===== config.mk =====
export PLATFORM = asap7
export DESIGN_NAME = muldiv_unit
export DESIGN_NICKNAME = d
export VERILOG_FILES = /design/src/rtl/muldiv_unit.sv
export SDC_FILE = /design/constraint.sdc
export NUM_CORES = 1
export LEC_CHECK = 0
export ABC_AREA = 1
export BUFFER_PORTS_ARGS = -buffer_cell BUFx2_ASAP7_75t_R
export CORE_MARGIN = 0.75
export CORE_UTILIZATION = 60
export CORNER = WC
export DETAILED_ROUTE_END_ITERATION = 8
export GPL_ROUTABILITY_DRIVEN = 0
export PLACE_DENSITY = 0.79
export SYNTH_ARGS = -nofsm -noshare
export SYNTH_HDL_FRONTEND = slang
export SYNTH_SLANG_ARGS = --single-unit

===== constraint.sdc =====
# times in ps, capacitances in fF
create_clock -name clk -period 1750 [get_ports clk]
set_clock_uncertainty 20 [all_clocks]
set_input_delay 525 -clock clk [delete_from_list [all_inputs] [get_ports clk]]
set_output_delay 525 -clock clk [all_outputs]
set_load 1 [all_outputs]

===== src/rtl/muldiv_unit.sv =====
// Iterative 32x32 multiply (shift-add) / divide (restoring) unit feeding the HI/LO registers.
// Latency: start sampled at edge N -> done (hi/lo valid) after edge N+33; div0 after edge N+1.
// Backpressure: none; starts are sampled only in IDLE, so starts arriving while busy are dropped.
//
// Ports:
//   clk, reset            clock, synchronous active-high reset
//   start_mult, start_div operation requests (multiply has priority)
//   a, b                  operands rs / rt, held only at the sampling edge
//   busy                  high while an operation iterates
//   done                  one-cycle pulse, hi/lo carry the new result
//   div0                  one-cycle pulse, divide requested with b == 0
//   hi, lo                product upper/lower word, or remainder/quotient
//
// Build option: define MULDIV_SIGNED_EN for signed MULT/DIV; otherwise MULTU/DIVU.
module muldiv_unit (
  input  logic        clk,
  input  logic        reset,
  input  logic        start_mult,
  input  logic        start_div,
  input  logic [31:0] a,
  input  logic [31:0] b,
  output logic        busy,
  output logic        done,
  output logic        div0,
  output logic [31:0] hi,
  output logic [31:0] lo
);

  typedef enum logic [1:0] {
    S_IDLE,
    S_MULT,
    S_DIV,
    S_FINISH
  } state_t;

  state_t      state_q;
  logic [5:0]  cnt_q;
  // Mult: {partial product, remaining multiplier bits}.
  // Div:  {partial remainder, remaining dividend bits / quotient bits}.
  logic [63:0] acc_q;
  logic [31:0] opb_q;      // multiplicand magnitude (mult) or divisor magnitude (div)
  logic        busy_q;
  logic        done_q;
  logic        div0_q;
  logic        div0_pend_q; // div0 is reported one cycle after the request is sampled
  logic [31:0] hi_q;
  logic [31:0] lo_q;

`ifdef MULDIV_SIGNED_EN
  logic        is_div_q;
  logic        neg_lo_q;   // negate low word (or full product for mult)
  logic        neg_hi_q;   // negate remainder (div only)
`endif

  logic [31:0] a_mag;
  logic [31:0] b_mag;
  logic [32:0] mul_sum;
  logic [63:0] mul_step_d;
  logic [32:0] div_shift;
  logic [32:0] div_diff;
  logic [63:0] div_step_d;
  logic [31:0] fix_hi;
  logic [31:0] fix_lo;

`ifdef MULDIV_SIGNED_EN
  assign a_mag = a[31] ? (32'd0 - a) : a;
  assign b_mag = b[31] ? (32'd0 - b) : b;
`else
  assign a_mag = a;
  assign b_mag = b;
`endif

  // Shift-add step: add multiplicand into the upper half when the current
  // multiplier bit is set; the carry is kept by shifting it into bit 63.
  assign mul_sum    = {1'b0, acc_q[63:32]} + {1'b0, opb_q};
  assign mul_step_d = acc_q[0] ? {mul_sum, acc_q[31:1]} : {1'b0, acc_q[63:1]};

  // Restoring step: bring in the next dividend bit and trial-subtract. The
  // partial remainder is always below the divisor, so 33 bits cannot overflow.
  assign div_shift  = acc_q[63:31];
  assign div_diff   = div_shift - {1'b0, opb_q};
  assign div_step_d = div_diff[32] ? {div_shift[31:0], acc_q[30:0], 1'b0}
                                   : {div_diff[31:0],  acc_q[30:0], 1'b1};

  always_comb begin
    fix_hi = acc_q[63:32];
    fix_lo = acc_q[31:0];
`ifdef MULDIV_SIGNED_EN
    if (!is_div_q) begin
      if (neg_lo_q) begin
        {fix_hi, fix_lo} = 64'd0 - acc_q;
      end
    end else begin
      if (neg_hi_q) begin
        fix_hi = 32'd0 - acc_q[63:32];
      end
      if (neg_lo_q) begin
        fix_lo = 32'd0 - acc_q[31:0];
      end
    end
`endif
  end

  always_ff @(posedge clk) begin
    if (reset) begin
      state_q     <= S_IDLE;
      cnt_q       <= 6'd0;
      acc_q       <= 64'd0;
      opb_q       <= 32'd0;
      busy_q      <= 1'b0;
      done_q      <= 1'b0;
      div0_q      <= 1'b0;
      div0_pend_q <= 1'b0;
      hi_q        <= 32'd0;
      lo_q        <= 32'd0;
`ifdef MULDIV_SIGNED_EN
      is_div_q    <= 1'b0;
      neg_lo_q    <= 1'b0;
      neg_hi_q    <= 1'b0;
`endif
    end else begin
      done_q      <= 1'b0;
      div0_q      <= div0_pend_q;
      div0_pend_q <= 1'b0;
      case (state_q)
        S_IDLE: begin
          if (start_mult) begin
            acc_q   <= {32'd0, b_mag};
            opb_q   <= a_mag;
            cnt_q   <= 6'd0;
            busy_q  <= 1'b1;
            state_q <= S_MULT;
`ifdef MULDIV_SIGNED_EN
            is_div_q <= 1'b0;
            neg_lo_q <= a[31] ^ b[31];
            neg_hi_q <= a[31] ^ b[31];
`endif
          end else if (start_div) begin
            if (b != 32'd0) begin
              acc_q   <= {32'd0, a_mag};
              opb_q   <= b_mag;
              cnt_q   <= 6'd0;
              busy_q  <= 1'b1;
              state_q <= S_DIV;
`ifdef MULDIV_SIGNED_EN
              is_div_q <= 1'b1;
              neg_lo_q <= a[31] ^ b[31];
              neg_hi_q <= a[31];
`endif
            end else begin
              div0_pend_q <= 1'b1;
            end
          end
        end
        S_MULT: begin
          acc_q <= mul_step_d;
          cnt_q <= cnt_q + 6'd1;
          if (cnt_q == 6'd31) begin
            state_q <= S_FINISH;
          end
        end
        S_DIV: begin
          acc_q <= div_step_d;
          cnt_q <= cnt_q + 6'd1;
          if (cnt_q == 6'd31) begin
            state_q <= S_FINISH;
          end
        end
        S_FINISH: begin
          hi_q    <= fix_hi;
          lo_q    <= fix_lo;
          done_q  <= 1'b1;
          busy_q  <= 1'b0;
          state_q <= S_IDLE;
        end
        default: begin
          state_q <= S_IDLE;
        end
      endcase
    end
  end

  assign busy = busy_q;
  assign done = done_q;
  assign div0 = div0_q;
  assign hi   = hi_q;
  assign lo   = lo_q;

endmodule


==> impl_metrics.json, run 1 <==
{
  "synthesis_to_layout_area_growth_pct": 4.519,
  "fmax_mhz": 843.7,
  "max-slew-margin-rel_pct": 13.78,
  "worstSetupStartpoint": "start_mult",
  "count_of_input_and_output_buffers": 134,
  "origin_of_the_critical_flop_to_flop_path": "acc_q[31]$_SDFFE_PP0P_",
  "postSynth.asyncResetShare_pct": 0,
  "worstPathArrival_ps": 1259,
  "tritoncts_clock_tree": "done",
  "min-delay-path-class": "flip-flop to flip-flop",
  "first_iter_violations": 365,
  "m3WireLength_um": 2809,
  "yosys_warnings": 1,
  "finalWirelength_um": 5513,
  "hold_buffers": 0,
  "final_layout_size_suffix_gt1_share_pct": 27.33,
  "element_type_at_the_critical_path_end": "flip-flop",
  "post_cts_resize_count": 0,
  "synth_top_area_cell": "DFFHQNx1",
  "die_w_um": 21.37,
  "layout.nets": 2205,
  "drv_cap": 0,
  "highest_count_cells_in_the_layout_ignoring_fill_and_taps": "INVx1, AOI21x1, NAND2x1",
  "cts.clk_slew.worst_paths_ps": 29,
  "synth_seq_cells": 172,
  "diodes": 0,
  "finalPower_uw": 879.7,
  "wl_per_cell_um": 2.403,
  "finalMaxSlewViolations": 0,
  "worst_setup_start_kind": "primary input",
  "final_antenna_net_count": 0,
  "grt_pass1_wl_um": 8546,
  "peakVddDrop_v": 0.001633,
  "die_height_um": 21.37,
  "h-tree-depth": 4,
  "layout_min_cycle_time_ps": 1185,
  "leakagePower_uw": 2.911,
  "area.sequential_sq_um": 50.17,
  "placeableCoreArea_sq_um": 390.6,
  "highest_layer": "M7",
  "clockRootBuffer": "BUFx4",
  "tritoncts.num_buffers": 17,
  "yosys-top-cells-area": "DFFHQNx1, AOI21x1, NAND2x1",
  "synth_area_per_cell_sq_um": 0.1120,
  "worst_hold_startpoint": "div0_pend_q$_SDFF_PP0_",
  "syn-cell-area_sq_um": 236.8,
  "critical_path_class": "primary input to flip-flop",
  "endpoints_failing_setup": 0,
  "floorplan.initialDensity_pct": 60.62,
  "max-clock-path-buffers": 2,
  "grt_setup_unrepaired": "false",
  "m2Wirelength_um": 1967,
  "drt-pass1-iter-count": 4,
  "grt_pass1_vias": 16440,
  "number_of_top_level_pins": 135,
  "powerDensity_mw_per_mm2": 3554,
  "tightestPinTransition_ps": 275.9,
  "clock_sink_count": 172,
  "final-hold-violation-count": 0,
  "grt_start_max_net_pins": 69,
  "ys.flop_type": "DFFHQNx1",
  "postCtsSetupBuffers": 0,
  "track_usage_pct": 14.71,
  "drc": 0,
  "final_design_area_no_fill_sq_um": 247.5,
  "setup_total_negative_slack_ps": 0,
  "yosys.area.top_type_share_pct": 21.18,
  "yosys.cell_types.count": 35,
  "postSynthCellCount": 2114,
  "finalWorstSetupSlack_ps": 564.8,
  "ys_seq_area_share_pct": 21.18,
  "clk_latency_ps": 132,
  "dp_hpwl_um": 4371,
  "worstPathRequired_ps": 1823,
  "post-place-ws_ps": 467.1,
  "fill_cells": 2147,
  "run_status": "complete, no violations",
  "routed-via-count": 17890,
  "period_share_pct": 67.73,
  "floorplan.rows": 73,
  "syn_nets": 2184,
  "wl_m4_um": 544,
  "die_area_sq_um": 456.5,
  "placed_area_sq_um": 240.2,
  "post_drt_via_cell_ratio": 7.798,
  "path_max_fanout": 58,
  "gr-total-overflow": 0,
  "layout_commonest_cell": "INVx1",
  "multi_input_area_sq_um": 161.3
}
registers in the layout (all words and copies together), names as in the netlist:
name,flops
done,1
acc_q,64
div0_pend_q,1
busy,1
opb_q,32
cnt_q,6
lo,32
hi,32
div0,1
state_q,2
worst max-delay path: stages:
cell and delay [ps]:
BUFx2 105, INVx4 146, AND3x1 91, AOI21x1 46
INVx4 100, BUFx5 122, OAI21x1 42, AOI21x1 26
path summary, 6_finish.rpt:
check,to,slack [ps],depth (start not counted)
worst min register to register,div0$_SDFF_PP0_,50,1
worst max register to register,acc_q[63]$_SDFFE_PP0P_,924,15
worst max-delay path,acc_q[16]$_SDFFE_PP0P_,565,8
worst min-delay path,div0$_SDFF_PP0_,50,1
kinds of logic (layout without fill, tap and decap cells):
| kind of cell | Yosys count | count (layout) | share of synthesized area [%] |
|---|---|---|---|
| DFF | 172 | 172 | 21.18 |
| buffers and inverters | 451 | 485 | 10.72 |
| and+or+nand+nor | 553 | 553 | 21.22 |
| xor gates and xnor gates | 129 | 129 | 8.737 |
| AOI/OAI and AO/OA | 800 | 800 | 37.59 |
| adders and majority gates | 9 | 9 | 0.5603 |
final cells by class:
| cell class | count | area share [%] |
|---|---|---|
| Multi-Input combinational cell | 1491 | 65.16 |
| Clock inverter | 12 | 1.266 |
| Clock buffer | 20 | 1.667 |
| Inverter | 304 | 5.461 |
| Sequential cell | 172 | 20.27 |
| Tap cell | 146 | 1.720 |
| Timing Repair Buffer | 149 | 4.459 |
synth_stat cells (37+ instances only):
| library cell | instances |
|---|---|
| NOR2x1 | 203 |
| AOI21x1 | 275 |
| OAI21x1 | 179 |
| XNOR2x2 | 43 |
| AO21x1 | 93 |
| INVx1 | 302 |
| OA21x2 | 187 |
| XOR2x2 | 86 |
| DFFHQNx1 | 172 |
| BUFx2 | 97 |
| NAND2x1 | 263 |
| BUFx3 | 37 |
report_power, final:
| group | total [uW] | switching, uW | internal, uW |
|---|---|---|---|
| Sequential | 187 | 47.2 | 139 |
| Combinational | 606 | 360 | 243 |
| Clock | 86.5 | 42.8 | 43.6 |
layer usage:
metal / vias to the layer above / global-route usage [%]
M7: - / 0.2346
M6: 5 / 0
M5: 5 / 3.863
M4: 167 / 3.087
M3: 1056 / 30.95
M2: 9753 / 33.16
M1: 6902 / -
per-stage QoR:
stage / util [%] / std cells / hold slack, ps
floorplan: - / 2114 / 51.69
global placement: 61.51 / 2262 / 54.51
detailed placement: 61.51 / 2262 / 56.36
CTS: 63.36 / 2294 / 50.17
global route: 63.36 / 2294 / 54.72
finish: 63.36 / 2294 / 50.10
Note: power is estimated with default switching activity, not from simulation.
==> run 2, diff against run 1 <==
--- a/config.mk
+++ b/config.mk
@@ -8,11 +8,11 @@
 export ABC_AREA = 1
 export BUFFER_PORTS_ARGS = -buffer_cell BUFx2_ASAP7_75t_R
 export CORE_MARGIN = 0.75
-export CORE_UTILIZATION = 60
+export CORE_UTILIZATION = 56
 export CORNER = WC
 export DETAILED_ROUTE_END_ITERATION = 8
 export GPL_ROUTABILITY_DRIVEN = 0
-export PLACE_DENSITY = 0.79
+export PLACE_DENSITY = 0.78
 export SYNTH_ARGS = -nofsm -noshare
 export SYNTH_HDL_FRONTEND = slang
 export SYNTH_SLANG_ARGS = --single-unit
==> constraint.sdc (replaced) <==
# times in ps, capacitances in fF
create_clock -name clk -period 1007 [get_ports clk]
set_clock_uncertainty 20 [all_clocks]
set_input_delay 302.1 -clock clk [delete_from_list [all_inputs] [get_ports clk]]
set_output_delay 302.1 -clock clk [all_outputs]
set_load 1 [all_outputs]
==> run 2 against run 1 <==
Sequential power grew 73%. First-iteration DRC count shrank 10%. Via count grew 0.12%. Flip-flop and latch count is the same. Critical path depth grew 7. Design area shrank 0.12%. Die area grew 6.6%. Worst hold slack gained 0.22 ps. Combinational power grew 73%. Total power grew 72%. Clock-buffer cell count grew 1. Critical endpoint is now acc_q[63]$_SDFFE_PP0P_. Largest cell class unchanged. Largest power group unchanged.
==> impl_metrics.json, run 2 (synthesized netlist as in run 1, its figures left out) <==
{
  "setup_total_negative_slack_ps": 0,
  "tritoncts_clock_tree": "done",
  "die_area_sq_um": 486.8,
  "layout.nets": 2212,
  "grt_setup_unrepaired": "false",
  "number_of_top_level_pins": 135,
  "wl_m4_um": 548,
  "max-clock-path-buffers": 2,
  "drt-pass1-iter-count": 4,
  "final_layout_size_suffix_gt1_share_pct": 27.56,
  "grt_start_max_net_pins": 86,
  "worst_setup_start_kind": "flip-flop",
  "hold_buffers": 0,
  "highest_count_cells_in_the_layout_ignoring_fill_and_taps": "INVx1, AOI21x1, NAND2x1",
  "grt_pass1_vias": 16460,
  "final_antenna_net_count": 0,
  "timing.critical_path.slowest_cell_delay_ps": 111,
  "layout_commonest_cell": "INVx1",
  "max-slew-margin-rel_pct": 14.40,
  "m2Wirelength_um": 2018,
  "path_max_fanout": 23,
  "number_of_flip_flops_under_the_largest_register_name": 64,
  "fill_cells": 2293,
  "clk_latency_ps": 139,
  "crit_top_cell": "AOI21x1",
  "postCtsSetupBuffers": 0,
  "element_type_at_the_critical_path_end": "flip-flop",
  "min-delay-path-class": "flip-flop to flip-flop",
  "m3WireLength_um": 2816,
  "final-hold-violation-count": 0,
  "track_usage_pct": 14.04,
  "first_iter_violations": 327,
  "critical_path.n_buffers_inverters": 3,
  "period_share_pct": 78.52,
  "h-tree-depth": 4,
  "endpoints_failing_setup": 0,
  "diodes": 0,
  "routed-via-count": 17910,
  "run_status": "complete, no violations",
  "synthesis_to_layout_area_growth_pct": 4.390,
  "worstPathRequired_ps": 1099,
  "finalMaxSlewViolations": 0,
  "clockRootBuffer": "BUFx4",
  "placeableCoreArea_sq_um": 415.5,
  "peakVddDrop_v": 0.003166,
  "final_util_pct": 59.49,
  "tritoncts.num_buffers": 17,
  "fmax_mhz": 1265,
  "area.sequential_sq_um": 50.17,
  "floorplan.rows": 75,
  "origin_of_the_critical_flop_to_flop_path": "acc_q[31]$_SDFFE_PP0P_",
  "finalWirelength_um": 5562,
  "post_drt_via_cell_ratio": 7.770,
  "dp_hpwl_um": 4487,
  "worstSetupStartpoint": "acc_q[31]$_SDFFE_PP0P_",
  "critical_path_class": "flip-flop to flip-flop",
  "drv_cap": 0,
  "tightestPinTransition_ps": 273.9,
  "worstPathArrival_ps": 883,
  "post_cts_resize_count": 0,
  "grt_pass1_wl_um": 8594,
  "clock_sink_count": 172,
  "multi_input_area_sq_um": 161.3,
  "die_height_um": 22.06,
  "layout_min_cycle_time_ps": 790.6,
  "die_w_um": 22.06,
  "floorplan.initialDensity_pct": 56.99,
  "powerDensity_mw_per_mm2": 6123,
  "crit_path_cell_trace": "INVx1 -> NOR2x1 -> INVx1 -> FAx1 -> INVx1 -> OAI21x1 -> AOI21x1 -> NAND2x1 -> AOI21x1 -> OAI21x1 -> NAND3x1 -> NAND2x2 -> AOI21x1 -> NAND2x1 -> AOI21x1",
  "regMostFlops": "acc_q",
  "worst_hold_startpoint": "div0_pend_q$_SDFF_PP0_",
  "drc": 0,
  "leakagePower_uw": 2.910,
  "gr-total-overflow": 0,
  "cts.clk_slew.worst_paths_ps": 27,
  "critical_path.slowest_cell": "NAND2x2",
  "count_of_input_and_output_buffers": 134,
  "wl_per_cell_um": 2.413,
  "dominant_delay_contributor_by_cell_family_on_the_critical_path": "simple AND/OR/NAND/NOR gates"
}
run 2: worst register-to-register path, stage by stage (launching register included):
cell and delay (ps):
DFFHQNx1 105, INVx1 50, NOR2x1 34, INVx1 28, FAx1 38, INVx1 53
OAI21x1 29, AOI21x1 38, NAND2x1 24, AOI21x1 22, OAI21x1 31, NAND3x1 81
NAND2x2 113, AOI21x1 57, NAND2x1 24, AOI21x1 21
run 2: cell type report:
type	instances	area share [%]
well taps	150	1.769
inverters	304	5.467
multi-input cells	1491	65.24
clock inverters	11	0.8788
clock buffers	21	1.587
repair buffers	156	4.766
flip-flops and latches	172	20.29
run 2: per-stage QoR:
| step | total power, uW | cell area (sq um) | std cells | worst slack, ps | hold WS [ps] |
|---|---|---|---|---|---|
| 2_1_floorplan | 1265 | 236.8 | 2114 | 242.4 | 51.69 |
| 3_3_place_gp | 1360 | 241.1 | 2273 | 210.1 | 56.88 |
| 3_5_place_dp | 1372 | 241.1 | 2273 | 198.8 | 57.22 |
| 4_1_cts | 1506 | 247.2 | 2305 | 229.2 | 50.45 |
| 5_1_grt | 1568 | 247.2 | 2305 | 191.0 | 54.58 |
| 6_report | 1514 | 247.2 | 2305 | 216.4 | 50.32 |
run 2: worst paths after layout:
kind | endpoint | cells past startpoint | slack, ps
min reg2reg | div0$_SDFF_PP0_ | 1 | 50
min | div0$_SDFF_PP0_ | 1 | 50
max reg2reg | acc_q[63]$_SDFFE_PP0P_ | 15 | 216
max | acc_q[63]$_SDFFE_PP0P_ | 15 | 216
run 2: routing by layer:
layer	vias up	global-route usage, %
M1	6917	-
M2	9796	31.92
M3	1040	29.16
M4	155	3.361
M5	2	3.761
M6	0	0
M7	-	0
run 2: where the power goes:
part,switching [uW],internal (uW),total (uW)
Combinational,628,423,1050
Clock,68.1,68.5,137
Sequential,80.7,242,323
